File: src/rtl/fetch_pkg.sv
// Shared definitions for the instruction fetch unit: bus widths, PC step,
// FSM state encoding and the prefetch queue entry layout.
package fetch_pkg;

  localparam int unsigned INSTR_W = 16;
  localparam int unsigned ADDR_W  = 16;
  localparam int unsigned PC_STEP = 2;

  // IDLE: no request; WAIT: request outstanding; DISCARD: outstanding, data dropped
  typedef enum logic [1:0] {
    IDLE    = 2'd0,
    WAIT    = 2'd1,
    DISCARD = 2'd2
  } fetch_state_e;

  // One prefetched instruction together with the address it came from
  typedef struct packed {
    logic [INSTR_W-1:0] instr;
    logic [ADDR_W-1:0]  pc;
  } fetch_entry_t;

endpackage

File: src/rtl/fetch_fifo.sv
// Prefetch queue: DEPTH entries of {instr, pc}, synchronous flush, head
// presented combinationally from storage, occupancy count output.
// Ports:
//   clk, rst_n  - clock, synchronous active-low reset
//   flush       - empty the queue this cycle (push/pop ignored)
//   push        - write push_data at the tail
//   push_data   - entry to write
//   pop         - drop the head entry (ignored while empty)
//   head        - head entry
//   head_valid  - queue not empty
//   count       - current occupancy
module fetch_fifo
  import fetch_pkg::*;
#(
  parameter int unsigned DEPTH = 4,
  localparam int unsigned PTR_W = $clog2(DEPTH),
  localparam int unsigned CNT_W = $clog2(DEPTH + 1)
) (
  input  logic               clk,
  input  logic               rst_n,
  input  logic               flush,
  input  logic               push,
  input  fetch_entry_t       push_data,
  input  logic               pop,
  output fetch_entry_t       head,
  output logic               head_valid,
  output logic [CNT_W-1:0]   count
);

  fetch_entry_t     mem [DEPTH];
  logic [PTR_W-1:0] rd_ptr;
  logic [PTR_W-1:0] wr_ptr;
  logic [CNT_W-1:0] count_q;
  logic             do_push;
  logic             do_pop;

  // A push into a full queue is only legal when the head leaves in the same cycle
  assign do_pop  = pop && (count_q != '0);
  assign do_push = push && ((count_q != CNT_W'(DEPTH)) || do_pop);

  // Storage and pointers; DEPTH is a power of two so pointers wrap naturally
  always_ff @(posedge clk) begin
    if (!rst_n) begin
      rd_ptr  <= '0;
      wr_ptr  <= '0;
      count_q <= '0;
      for (int i = 0; i < int'(DEPTH); i++) begin
        mem[i] <= '0;
      end
    end else if (flush) begin
      rd_ptr  <= '0;
      wr_ptr  <= '0;
      count_q <= '0;
    end else begin
      if (do_push) begin
        mem[wr_ptr] <= push_data;
        wr_ptr      <= wr_ptr + PTR_W'(1);
      end
      if (do_pop) begin
        rd_ptr <= rd_ptr + PTR_W'(1);
      end
      count_q <= count_q + CNT_W'(do_push) - CNT_W'(do_pop);
    end
  end

  assign head       = mem[rd_ptr];
  assign head_valid = (count_q != '0);
  assign count      = count_q;

endmodule

File: src/rtl/fetch_unit.sv
// Instruction fetch unit: issues one halfword read at a time to instruction
// memory, buffers returned instructions in a prefetch queue, and handles
// redirects (jumps/taken branches) by flushing and refetching.
// Ports:
//   clk, rst_n              - clock, synchronous active-low reset
//   imem_req/imem_addr      - read request and its halfword byte address
//   imem_ack/imem_rdata     - request accepted, data valid this cycle
//   redirect/redirect_pc    - flush the queue and restart fetch at redirect_pc
//   instr_valid/instr/instr_pc - queue head and its address
//   instr_ready             - datapath consumes the head this cycle
module fetch_unit
  import fetch_pkg::*;
#(
  parameter int unsigned        DEPTH    = 4,
  parameter logic [ADDR_W-1:0]  RESET_PC = 16'h0000
) (
  input  logic               clk,
  input  logic               rst_n,
  output logic               imem_req,
  output logic [ADDR_W-1:0]  imem_addr,
  input  logic               imem_ack,
  input  logic [INSTR_W-1:0] imem_rdata,
  input  logic               redirect,
  input  logic [ADDR_W-1:0]  redirect_pc,
  output logic               instr_valid,
  output logic [INSTR_W-1:0] instr,
  output logic [ADDR_W-1:0]  instr_pc,
  input  logic               instr_ready
);

  localparam int unsigned CNT_W = $clog2(DEPTH + 1);

  fetch_state_e       state;
  fetch_state_e       state_n;
  logic [ADDR_W-1:0]  fetch_pc;
  logic [ADDR_W-1:0]  fetch_pc_n;
  logic [ADDR_W-1:0]  addr_n;
  logic               req_n;
  logic               push;
  logic               pop;
  logic               room;
  logic [CNT_W-1:0]   count;
  logic [CNT_W-1:0]   count_n;
  logic               head_valid;
  fetch_entry_t       head;
  fetch_entry_t       push_data;
  logic [ADDR_W-1:0]  redirect_tgt;
  logic               redirect_lsb_unused;

  // Instructions are halfword aligned; the low address bit is discarded
  assign redirect_tgt        = {redirect_pc[ADDR_W-1:1], 1'b0};
  assign redirect_lsb_unused = redirect_pc[0];

  assign push_data.instr = imem_rdata;
  assign push_data.pc    = imem_addr;

  // Next-state, queue control and request generation
  always_comb begin
    state_n    = state;
    fetch_pc_n = fetch_pc;
    addr_n     = imem_addr;
    req_n      = imem_req;
    push       = 1'b0;
    pop        = 1'b0;
    count_n    = count;
    room       = 1'b0;

    // Only a live (non-discarded) request delivers data; a redirect drops it
    push = imem_req && imem_ack && (state == WAIT) && !redirect;
    pop  = head_valid && instr_ready && !redirect;

    // Occupancy after this cycle decides whether another request fits
    if (redirect) begin
      count_n = '0;
    end else begin
      count_n = count + CNT_W'(push) - CNT_W'(pop);
    end
    room = (count_n < CNT_W'(DEPTH));

    if (redirect) begin
      fetch_pc_n = redirect_tgt;
    end else if (push) begin
      fetch_pc_n = fetch_pc + ADDR_W'(PC_STEP);
    end

    case (state)
      IDLE: begin
        if (room) begin
          state_n = WAIT;
        end
      end
      WAIT: begin
        if (imem_ack) begin
          state_n = room ? WAIT : IDLE;
        end else if (redirect) begin
          state_n = DISCARD;
        end
      end
      DISCARD: begin
        if (imem_ack) begin
          state_n = IDLE;
        end
      end
      default: begin
        state_n = IDLE;
      end
    endcase

    // A fresh request latches its address; an outstanding one holds it until ack
    req_n = (state_n != IDLE);
    if ((state_n == WAIT) && ((state != WAIT) || imem_ack)) begin
      addr_n = fetch_pc_n;
    end
  end

  // State, PC and request registers
  always_ff @(posedge clk) begin
    if (!rst_n) begin
      state     <= IDLE;
      fetch_pc  <= RESET_PC;
      imem_req  <= 1'b0;
      imem_addr <= RESET_PC;
    end else begin
      state     <= state_n;
      fetch_pc  <= fetch_pc_n;
      imem_req  <= req_n;
      imem_addr <= addr_n;
    end
  end

  fetch_fifo #(
    .DEPTH (DEPTH)
  ) u_fifo (
    .clk        (clk),
    .rst_n      (rst_n),
    .flush      (redirect),
    .push       (push),
    .push_data  (push_data),
    .pop        (pop),
    .head       (head),
    .head_valid (head_valid),
    .count      (count)
  );

  assign instr_valid = head_valid;
  assign instr       = head.instr;
  assign instr_pc    = head.pc;

endmodule

File: config.mk
export PLATFORM = asap7
export DESIGN_NAME = fetch_unit
export DESIGN_NICKNAME = d
export VERILOG_FILES = /design/src/rtl/fetch_pkg.sv /design/src/rtl/fetch_fifo.sv /design/src/rtl/fetch_unit.sv
export SDC_FILE = /design/constraint.sdc
export NUM_CORES = 1
export LEC_CHECK = 0
export BUFFER_PORTS_ARGS = -buffer_cell BUFx2_ASAP7_75t_R
export CAP_MARGIN = 20
export CORE_UTILIZATION = 25
export CORNER = BC
export DETAILED_ROUTE_END_ITERATION = 8
export PLACE_DENSITY = 0.45
export SLEW_MARGIN = 20
export SYNTH_ARGS = -nofsm -noshare
export SYNTH_HDL_FRONTEND = slang
export SYNTH_SLANG_ARGS = --single-unit
File: constraint.sdc
# times in ps, capacitances in fF
create_clock -name clk -period 330 [get_ports clk]
set_input_delay 66 -clock clk [delete_from_list [all_inputs] [get_ports clk]]
set_output_delay 66 -clock clk [all_outputs]
set_load 2 [all_outputs]
### Yosys cells after proc, flatten, opt, wreduce, memory -nomap -nowiden

Memory sizes are Yosys's and may differ from the RTL's. A register that Yosys moved wholly into a read port is not among the register bits.
Index checks and enable logic that the tools add are counted.

| word-level totals | value |
|---|---|
| register bits | 42 |
| memory bits (writable) | 128 |
| input port bits | 37 |
| output and inout bits | 50 |
| logic and storage cells | 57 |
| memories | 1 |

Memories:

| memory | depth | width | read ports | clocked after memory_dff | write ports | line | text |
|---|---|---|---|---|---|---|---|
| u_fifo.mem | 4 | 32 | 1 | 1 | 4 | fetch_fifo.sv:30 | `fetch_entry_t mem [DEPTH];` |

| cells by class | value |
|---|---|
| $add $sub $neg | 7 |
| magnitude comparators | 1 |
| eq/ne operators | 5 |
| muxes and demuxes | 19 |
| bitwise operators | 1 |
| reduce and logical (&&, ||, !) cells | 16 |

Operators by type and width:

| operator | count |
|---|---|
| 16-bit 2-to-1 mux | 2 |
| 32-bit 2-to-1 mux | 1 |
| 32-bit OR reduction | 1 |
| 16-bit by 2-bit adder with 16-bit output (second input constant) | 1 |
| 2-bit 2-to-1 mux | 7 |
| 1-bit logical AND | 8 |
| 1-bit 2-to-1 mux | 7 |
| 3-bit by 1-bit adder with 3-bit output | 2 |
| 2-bit case mux with 3 select lines | 1 |
| 3-bit by 1-bit subtractor with 3-bit output | 2 |
| 2-bit by 1-bit adder with 2-bit output (second input constant) | 2 |
| 2-bit by 1-bit == test with 1-bit output (second input constant) | 2 |
| 3-bit less-than comparator (second input constant) | 1 |
| 3-bit 2-to-1 mux | 1 |
| 3-bit inequality test (second input constant) | 1 |
| 3-bit nonzero test | 1 |
| 2-bit == test (second input constant) | 1 |
| 2-bit logical NOT | 1 |
| 1-bit logical OR | 2 |
| 2-bit by 1-bit inequality test with 1-bit output (second input constant) | 1 |
| 2-bit nonzero test | 1 |
| 2-bit OR reduction | 1 |
| 1-bit logical NOT | 1 |
| 1-bit inverter | 1 |

### Longest topological paths before layout

Gate-level depths: netlist (run 1).

| depth | value |
|---|---|
| depth after elaboration | 12 |
| gate-level depth with buffers | 12 |
| mapped depth without buffers | 10 |

### Cells and area by module

A second synthesis (run 1) with hierarchy kept.

| unflattened totals | value |
|---|---|
| cells, all modules | 1053 |
| area, all modules | 129.368 um^2 |

Modules (own cells, without submodules):

| module | times used | cells an instance | area an instance (um^2) | seq. area each (um^2) |
|---|---|---|---|---|
| fetch_fifo | 1 | 841 | 101.798 | 39.949 |
| fetch_unit | 1 | 212 | 27.571 | 10.206 |

### Worst setup path before layout (run 1)

Ideal clock, no wire load.

| timing path | value |
|---|---|
| path kind | in2reg |
| from | input port redirect |
| to | register imem_addr[1] |
| setup time | 15.2 ps |
| arrival | 305.8 ps |
| required time | 314.8 ps |
| slack | 9.0 ps |
| stages | 11 |
| path buffers | 3 |
| path through | INVx1 -> BUFx2 -> BUFx2 -> AND3x1 -> FAx1 -> XNOR2x2 -> XNOR2x2 -> OAI21x1 -> BUFx2 -> AND3x1 -> AO31x2 |

| between the ends | value |
|---|---|
| cells in the longest elaborated chain, start to end | 11 |
| elaborated cells between the ends (all ways) | 16 |
| classes of those cells | add/sub: 2; order compare: 1; eq/ne: 1; mux: 8; reduce/logical: 4 |

Ends and longest elaborated chain:

| item | line | text |
|---|---|---|
| start: declaration | fetch_unit.sv:23 | `input logic redirect,` |
| 1-bit logical NOT | fetch_unit.sv:69, fetch_unit.sv:70 |  |
| 1-bit logical AND | fetch_unit.sv:69 | `push = imem_req && imem_ack && (state == WAIT) && !redirect;` |
| 3-bit by 1-bit adder with 3-bit output | fetch_unit.sv:76 | `count_n = count + CNT_W'(push) - CNT_W'(pop);` |
| 3-bit by 1-bit subtractor with 3-bit output | fetch_unit.sv:76 |  |
| 3-bit 2-to-1 mux | fetch_unit.sv:73 | `if (redirect) begin` |
| 3-bit less-than comparator | fetch_unit.sv:78 | `room = (count_n < CNT_W'(DEPTH));` |
| 1-bit 2-to-1 mux | fetch_unit.sv:94 | `state_n = room ? WAIT : IDLE;` |
| 2-bit 2-to-1 mux | fetch_unit.sv:93 | `if (imem_ack) begin` |
| 2-bit case mux with 3 select lines | fetch_unit.sv:86 | `case (state)` |
| 2-bit by 1-bit == test with 1-bit output | fetch_unit.sv:111 | `if ((state_n == WAIT) && ((state != WAIT) \|\| imem_ack)) begin` |
| 1-bit logical AND | fetch_unit.sv:111 |  |
| end signal: assignment | fetch_unit.sv:127 | `imem_addr <= addr_n;` |
| end: declaration | fetch_unit.sv:20 | `output logic [ADDR_W-1:0] imem_addr,` |

Several ways; a longest one is shown, not always the timed one.
A chain may end at the register's enable or synchronous reset.

==> impl_metrics.toml, run 1 <==
[status]
status = "complete, no violations"

[min_path]
worst_hold_startpoint = "imem_rdata[8]"
hold_path_depth = 2
hold_path.class = "in -> reg"
hold_end = "u_fifo.mem[0][24]"

[sta]
setup_violations = 0
rsz0062_at_grt = "false"
slew_headroom_pct = 46.7
slew_viol_final = 0
hold_violations = 0
fin_worst_skew_ps = 4.87
period_minus_slack_ps = 309
max_freq_ghz = 3.24
finalSetupTns_ps = 0
period_share_pct = 93.5
tightest_slew_ps = 171

[die]
io_pins = 87
die_w_um = 23.5
core-area_um2 = 456
rows = 79
die_y_um = 23.5
initial_core_util_pct = 25.2
die-area_um2 = 550

[cells_and_area]
nFillCells = 2060
final_layout_size_suffix_gt1_share_pct = 29.3
syn_to_final_growth_pct = 13.5
nets = 991
antenna_cells = 0
design_area_um2 = 131

[clock_network]
root_buffer = "BUFx8"
cts_buffers = 17
cts_resized = 0
clk_pin_slew_ps = 12
cts.htree.levels = 4
clock_path_buffers = 2
cts_tree = "done"
clkLatencyLatePin_ps = 60
clkSinkCount = 172

[drt]
antenna_left = 0
wl_m4_um = 171
num_vias = 7973
wirelength_um = 2760
post_drt_wl_per_cell_um = 2.46
routed-wl-m3_um = 1240
dr.pass1.iters = 4
drtIter0Drc = 201
vias_per_cell = 7.09
highest_layer = "M5"
wl_m2_um = 1270
drc = 0

[setup_path]
crit_type = "reg -> out"
critPathArrivalTime_ps = 243
required_ps = 264
cp_max_fo = 37
reg2reg_to = "imem_addr[14]"
rr_worst_depth = 10
worst_setup_path_end_kind = "primary output"
r2r-start = "u_fifo.count[0]"
r2r_slack_ps = 36
cp-start-kind = "flop"

[global_routing]
grt-ovfl-total = 0
grt_max_degree = 67
grt_pass1_vias = 7112
track_usage_pct = 6.10
grt_pass1_wl_um = 4130

[synth]
ys_ff_latch = 172
seq_area_frac_synth_pct = 43.6
synth_cells = 892
syn_area_um2 = 115
synth.area.top_cells = "DFFHQNx1 44%, AO21x1 8.2%, OA211x2 6.0%"
synth_top_area_share_pct = 43.6
synth_area_leader_cell = "DFFHQNx1"
synth.distinct_cells = 34
syn_avg_cell_area_um2 = 0.129
synthesis.nets = 930
yosysWarnings = 1

[power]
p_leak_nw = 86.6
max-vdd-ir-drop_v = 0.00722
finalPower_mw = 1.94
power_density_nw_per_um2 = 14800

[placed_design]
postPlaceCellArea_um2 = 123
dp_hpwl_um = 1770
place.gp.congestion = 0.521
io_buffers = 85

[job]
drv_cap = 0
cells by family (layout without fill, tap and decap cells):
kind of cell	after synthesis	in the layout	share of synthesized area (%)
compound gates	286	286	27.5
xor+xnor	6	6	0.836
fa+ha+maj	1	1	0.177
buf+inv	200	274	10.0
flops	172	172	43.6
simple gates	227	227	17.8
area by class of cell:
| class | instances | area, um2 | share of cell area, % |
|---|---|---|---|
| tap | 158 | 4.61 | 3.53 |
| sequential | 172 | 50.2 | 38.4 |
| timing repair buffer | 112 | 9.03 | 6.91 |
| multi-input combinational | 520 | 53.3 | 40.8 |
| inverter | 130 | 5.72 | 4.37 |
| clock buffer | 27 | 7.29 | 5.58 |
| clock inverter | 5 | 0.467 | 0.357 |
what timing repair did:
| action | CTS | global route |
|---|---|---|
| setup buffers | 0 | 1 |
| hold buffers | 0 | 0 |
| setup endpoints to repair | 0 | 3 |
stage by stage:
step,std cells,setup slack [ps],utilization (%),hold slack (ps)
after floorplan,892,9.02,-,34.3
after global placement,1091,8.92,26.9,35.6
after detailed placement,1091,5.82,26.9,35.5
after CTS,1123,16.7,28.6,17.8
after global routing,1124,16.0,28.6,15.5
final,1124,21.5,28.6,18.9
worst max path at each step:
| stage | slack [ps] | cells past startpoint | startpoint | to |
|---|---|---|---|---|
| after global placement | 9 | 11 | instr_ready | imem_addr[14] |
| after detailed placement | 6 | 11 | instr_ready | imem_addr[14] |
| final | 21 | 4 | flop | instr[2] |
| after floorplan | 9 | 11 | redirect | imem_addr[1] |
| after global routing | 16 | 4 | flop | instr[0] |
| after CTS | 17 | 5 | flop | instr_pc[3] |
power by group:
part / leakage (nW) / internal (mW) / switching (mW)
logic: 50.7 / 0.0551 / 0.0676
clock network: 7.59 / 0.637 / 0.355
registers: 28.4 / 0.807 / 0.0157
total: 86.6 / 1.50 / 0.438
worst max-delay path, cell delays in order (launching register included):
cell,delay (ps)
DFFHQNx3,66
BUFx6f,28
OA211x2,37
AO21x1,16
BUFx2,16
cells in the mapped netlist (all sizes together):
cell type    n
AO31         5
XNOR2        4
OA22         3
DFFHQN     172
AND2        24
BUF         70
INV        130
OR5          7
OA211       59
OA21        25
OR2         10
NOR3         1
AND3        48
OAI22       33
AO32        41
FA           1
OR3         10
XOR2         2
OAI21        6
NAND2       66
NOR2        47
AO221        2
AND4         5
AOI21        1
AO22         2
OR4          6
OA31         1
AND5         3
AO21       108
registers in the layout, indices dropped and copies added, names as in the netlist, named ones only:
| name | count |
|---|---|
| u_fifo.count | 3 |
| u_fifo.mem | 128 |
| u_fifo.wr_ptr | 2 |
| imem_addr | 16 |
| u_fifo.rd_ptr | 2 |
| fetch_pc | 16 |
| imem_req | 1 |
| state | 2 |
layout by cell type, fill, tap and decap left out, types with 3 or more instances in the layout:
cell type / n
DFFHQNx1: 171
INVx1: 128
AO21x1: 108
BUFx2: 89
NAND2x1: 64
OA211x2: 59
AND3x1: 47
NOR2x1: 47
AO32x1: 41
OAI22x1: 33
OA21x2: 25
AND2x2: 24
BUFx3: 19
BUFx16f: 16
OR2x2: 10
OR3x1: 10
BUFx6f: 8
OR5x1: 7
OR4x1: 6
OAI21x1: 6
AND4x1: 5
AO31x2: 5
XNOR2x2: 4
AND5x1: 3
OA22x2: 3
BUFx12: 3
metal layers:
layer  vias up  GRT usage (%)
M3         297           11.0
M2        4416           14.8
M1        3193              -
M5           0           1.84
M4          67           2.38
M7           -              0
M6           0              0
(Power assumes the default switching activity.)
==> inputs of run 2 (changes only) <==
- GPL_TIMING_DRIVEN: unset -> 0
==> impl_metrics.toml, run 2 (synthesized netlist as in run 1, its figures left out) <==
[status]
status = "complete, no violations"

[job]
drv_cap = 0

[die]
io_pins = 87
rows = 79
die_y_um = 23.5
die_w_um = 23.5
core-area_um2 = 456
die-area_um2 = 550
initial_core_util_pct = 25.2

[power]
swShare_pct = 23.2
max-vdd-ir-drop_v = 0.00544
pwr-share-comb_pct = 6.7
switching_power_mw = 0.445
power_density_nw_per_um2 = 14400
pwr-share-seq_pct = 42.9
power_frac_clock_pct = 50.4
p_leak_nw = 89.1
intPower_mw = 1.48

[drt]
num_vias = 8414
post_drt_wl_per_cell_um = 2.72
antenna_left = 0
dr.pass1.iters = 3
drtIter0Drc = 227
drc = 0
wirelength_um = 3160
vias_per_cell = 7.23

[clock_network]
clk_pin_slew_ps = 12
cts_tree = "done"
clock_path_buffers = 2
cts_buffers = 17
clkSinkCount = 172
cts.htree.levels = 4
root_buffer = "BUFx8"
postCtsSetupBuffers = 0
clkLatencyLatePin_ps = 62

[setup_path]
required_ps = 380
critPathArrivalTime_ps = 369
slowest_delay_ps = 50
cpMostUsedCell = "AND3x1"
cp_max_fo = 10
rr_worst_depth = 11
reg2reg_to = "imem_addr[2]"
worst_path_max_delay_cell = "DFFHQNx2"
worst_setup_path_end_kind = "flop"
cp-start-kind = "flop"
startpoint = "u_fifo.count[1]"
crit_type = "reg -> reg"
crit_chain = "AND3x1 > OR4x1 > NAND2x1 > AND3x1 > FAx1 > XNOR2x2 > XNOR2x2 > OAI21x1 > BUFx3 > AND3x1 > AO31x2"
r2r_slack_ps = 11
r2r-start = "u_fifo.count[1]"

[global_routing]
grt-ovfl-total = 0
grt_pass1_wl_um = 4650
grt_pass1_vias = 7623
grt_max_degree = 17
track_usage_pct = 7.03

[min_path]
hold_path.class = "in -> reg"
worst_hold_startpoint = "imem_rdata[8]"
hold_path_depth = 2
hold_end = "u_fifo.mem[3][24]"

[cells_and_area]
syn_to_final_growth_pct = 15.8
layout_commonest_cell = "DFFHQNx1"
largest_reg_flops = 128
antenna_cells = 0
largestRegisters = "u_fifo.mem: 128 flops, fetch_pc: 16 flops, imem_addr: 16 flops"
final_cell_mix = "171 x DFFHQNx1, 136 x BUFx2, 128 x INVx1"
final_layout_size_suffix_gt1_share_pct = 32.1
top_register = "u_fifo.mem"
nets = 1032

[sta]
period_minus_slack_ps = 319
max_freq_ghz = 3.14
rsz0062_at_grt = "false"
hold_violations = 0
slew_viol_final = 0
setup_violations = 0
fin_worst_skew_ps = 5.86
period_share_pct = 96.6
worst_slack_ps = 11.3
slew_headroom_pct = 79.4
tightest_slew_ps = 65.8
whs_ps = 19.0

[placed_design]
pre_cts_ws_ps = -39.3
io_buffers = 84
place.gp.congestion = 0.551
dp_hpwl_um = 2330
[run 2: cell count changes in the layout (fill, tap and decap cells not counted)]
cell / change
BUFx2: +47
BUFx3: -8
INVx3: +3
BUFx12: -1
DFFHQNx2: +1
DFFHQNx3: -1
INVx6: -1
[run 2: metrics by stage]
stage	power (mW)	utilization, %	cells	area [um2]	TNS (ps)
CTS	1.93	29.2	1165	133	0
floorplan	0.934	-	892	115	0
global route	1.97	29.2	1164	133	0
global placement	0.977	27.6	1134	126	-446
finish	1.92	29.2	1164	133	0
detailed placement	0.977	27.6	1134	126	-463
[run 2: area by class of cell]
class,instances,area [um2]
fill,2166,323
multi-input combinational,520,53.3
sequential,172,50.2
clock buffer,24,6.91
timing repair buffer,84,6.12
buffer,69,5.77
inverter,130,5.72
tap,158,4.61
clock inverter,7,0.569
[run 2: how the worst max path moves through the flow]
stage / cells past startpoint / slack, ps / endpoint
after detailed placement: 12 / -39 / imem_addr[1]
final: 11 / 11 / imem_addr[2]
after CTS: 11 / 6 / imem_addr[2]
after floorplan: 11 / 9 / imem_addr[1]
after global routing: 11 / 1 / imem_addr[2]
after global placement: 12 / -38 / imem_addr[2]
[run 2: power groups by stage]
stage / sequential, mW / clock, mW / combinational, mW
final: 0.823 / 0.969 / 0.129
after global routing: 0.823 / 1.01 / 0.136
after CTS: 0.823 / 0.980 / 0.131
after detailed placement: 0.846 / 0 / 0.131
after global placement: 0.846 / 0 / 0.131
after floorplan: 0.844 / 0 / 0.0905
[run 2: routing by layer]
layer  wire length (um)  GRT usage (%)  up-vias
M1                    -              -     3274
M2                 1400           16.6     4683
M3                 1500           13.7      379
M4                  182           2.08       78
M5                   80           2.02        0
M6                    0              0        0
M7                    0              0        -
[run 2: timing repair]
item                                    in CTS  in global routing
hold buffers                                 0                  0
gates resized for setup                      0                  2
endpoints found under the setup margin       0                  6
[run 2: worst max-delay path: cells and delay by family (launching register included)]
family          cells  cell delay, ps
simple gates        5             123
fa+ha+maj           1              18
flops               1              50
xor+xnor            2              54
buf+inv             1              24
compound gates      2              36
==> inputs of run 3 (changes only) <==
- ABC_AREA: unset -> 1
- CORE_UTILIZATION: 25 -> 40
- PLACE_DENSITY: 0.45 -> 0.63
==> impl_metrics.toml, run 3 <==
[synth]
synth_common_cells = "172 x DFFHQNx1, 164 x INVx1, 158 x AO21x1, 66 x AO32x1, 49 x NAND2x1"
ys_ff_latch = 172
seq_area_frac_synth_pct = 44.1
synth.most_common_cell = "DFFHQNx1"
synthArstFlopShare_pct = 0
syn_avg_cell_area_um2 = 0.128
synth_area_leader_cell = "DFFHQNx1"
synth_cells = 886
synth.area.top_cells = "DFFHQNx1 44%, AO21x1 12%, AO32x1 6.8%"
synth.distinct_cells = 39
yosysWarnings = 1
syn_area_um2 = 114
synth_top_area_share_pct = 44.1
synth_ff_type = "DFFHQNx1"
synthesis.nets = 924

[sta]
setup_violations = 0
worst_slack_ps = 18.0
hold_violations = 0
period_minus_slack_ps = 312
slew_headroom_pct = 76.0
max_freq_ghz = 3.21
whs_ps = 17.7
period_share_pct = 94.5
fin_worst_skew_ps = 4.41
rsz0062_at_grt = "false"
slew_viol_final = 0
tightest_slew_ps = 76.8

[drt]
vias_per_cell = 7.06
wirelength_um = 2450
routed-wl-m3_um = 1170
drc = 0
dr.pass1.iters = 4
num_vias = 7958
wl_m4_um = 216
wl_m2_um = 1020
highest_layer = "M5"
post_drt_wl_per_cell_um = 2.18
drtIter0Drc = 139
antenna_left = 0

[die]
die_y_um = 18.9
core-area_um2 = 281
die-area_um2 = 356
initial_core_util_pct = 40.4
io_pins = 87
die_w_um = 18.9
rows = 62

[setup_path]
crit_chain = "NAND3x1 > AND3x1 > XOR2x2 > NOR2x1 > FAx1 > XOR2x1 > AO221x1 > BUFx2 > INVx2 > BUFx3 > OA21x2"
path_buf_inv = 3
worst_path_max_delay_cell = "DFFHQNx1"
cp-start-kind = "flop"
slowest_delay_ps = 52
cp_top_family = "simple AND/OR/NAND/NOR gates"
cp_max_fo = 10
crit_type = "reg -> reg"
critPathArrivalTime_ps = 366
worst_setup_path_end_kind = "flop"
required_ps = 384

[cells_and_area]
largestRegisters = "u_fifo.mem: 128 flops, fetch_pc: 16 flops, imem_addr: 16 flops"
top_register = "u_fifo.mem"
nets = 1028
final_layout_size_suffix_gt1_share_pct = 27.6
layout_commonest_cell = "DFFHQNx1"
largest_reg_flops = 128
syn_to_final_growth_pct = 13.6
antenna_cells = 0
final_cell_mix = "172 x DFFHQNx1, 164 x INVx1, 158 x AO21x1"

[global_routing]
grt_pass1_vias = 7145
grt_max_degree = 17
track_usage_pct = 8.35
grt_pass1_wl_um = 3760
grt-ovfl-total = 0

[power]
p_leak_nw = 80.4
max-vdd-ir-drop_v = 0.00421
power_density_nw_per_um2 = 13100
finalPower_mw = 1.69

[clock_network]
ctsHoldBuffers = 0
clock_path_buffers = 2
cts_resized = 0
cts_tree = "done"
cts_buffers = 17
postCtsSetupBuffers = 0
clk_pin_slew_ps = 15
clkLatencyLatePin_ps = 64
clkSinkCount = 172
cts.htree.levels = 4
root_buffer = "BUFx4"

[placed_design]
io_buffers = 85
place.gp.congestion = 0.532
pre_cts_ws_ps = -10.3
dp_hpwl_um = 1760

[job]
drv_cap = 0

[status]
status = "complete, no violations"

[min_path]
hold_path.class = "in -> reg"
## run 3: cell count changes in the layout (fill, tap and decap cells not counted), sizes merged, moves of 14 or more
| cell | before | now |
|---|---|---|
| AND2 | 24 | 10 |
| AND3 | 48 | 23 |
| AO21 | 108 | 158 |
| AO22 | 2 | 23 |
| AO32 | 41 | 96 |
| INV | 137 | 181 |
| OA211 | 59 | 7 |
| OAI22 | 33 | 0 |
## run 3: cell families after synthesis
kind of cell / count (synthesis) / share of synthesized area (%)
buf+inv: 240 / 11.8
fa+ha+maj: 1 / 0.180
flops: 172 / 44.1
simple gates: 144 / 13.2
xor+xnor: 10 / 1.46
compound gates: 319 / 29.3
## run 3: layer usage
layer	vias up	track usage, %
M7	-	0
M6	0	0
M5	0	1.89
M4	54	2.22
M3	398	16.7
M2	4291	19.8
M1	3215	-
## run 3: worst paths after layout
| path | start | to | slack, ps | cells past startpoint |
|---|---|---|---|---|
| max | u_fifo.count[1] | imem_addr[0] | 18 | 11 |
| min | redirect_pc[8] | fetch_pc[8] | 18 | 3 |
| max reg2reg | u_fifo.count[1] | imem_addr[0] | 18 | 11 |
| min reg2reg | fetch_pc[0] | fetch_pc[0] | 37 | 1 |
## run 3: cell type report
| class | count | area, um2 |
|---|---|---|
| buffer | 69 | 5.70 |
| clock buffer | 21 | 4.18 |
| clock inverter | 11 | 1.43 |
| fill | 1471 | 152 |
| inverter | 171 | 7.67 |
| multi-input combinational | 474 | 50.1 |
| sequential | 172 | 50.2 |
| tap | 124 | 3.62 |
| timing repair buffer | 85 | 6.20 |
## run 3: tightest hold or removal path: cells and delay by family
family	cells	cell delay, ps
buf+inv	1	11
compound gates	2	15
## run 3: through the flow
stage / utilization, % / cells / TNS [ps] / area (um2)
floorplan: - / 886 / 0 / 114
global placement: 43.9 / 1095 / -56.1 / 123
detailed placement: 43.9 / 1095 / -59.8 / 123
CTS: 45.9 / 1127 / 0 / 129
global route: 45.9 / 1127 / 0 / 129
finish: 45.9 / 1127 / 0 / 129
## run 3: power breakdown
part | leakage (nW) | internal [mW] | switching (mW)
sequential | 28.2 | 0.805 | 0.0123
clock | 4.98 | 0.383 | 0.342
combinational | 47.2 | 0.0586 | 0.0849
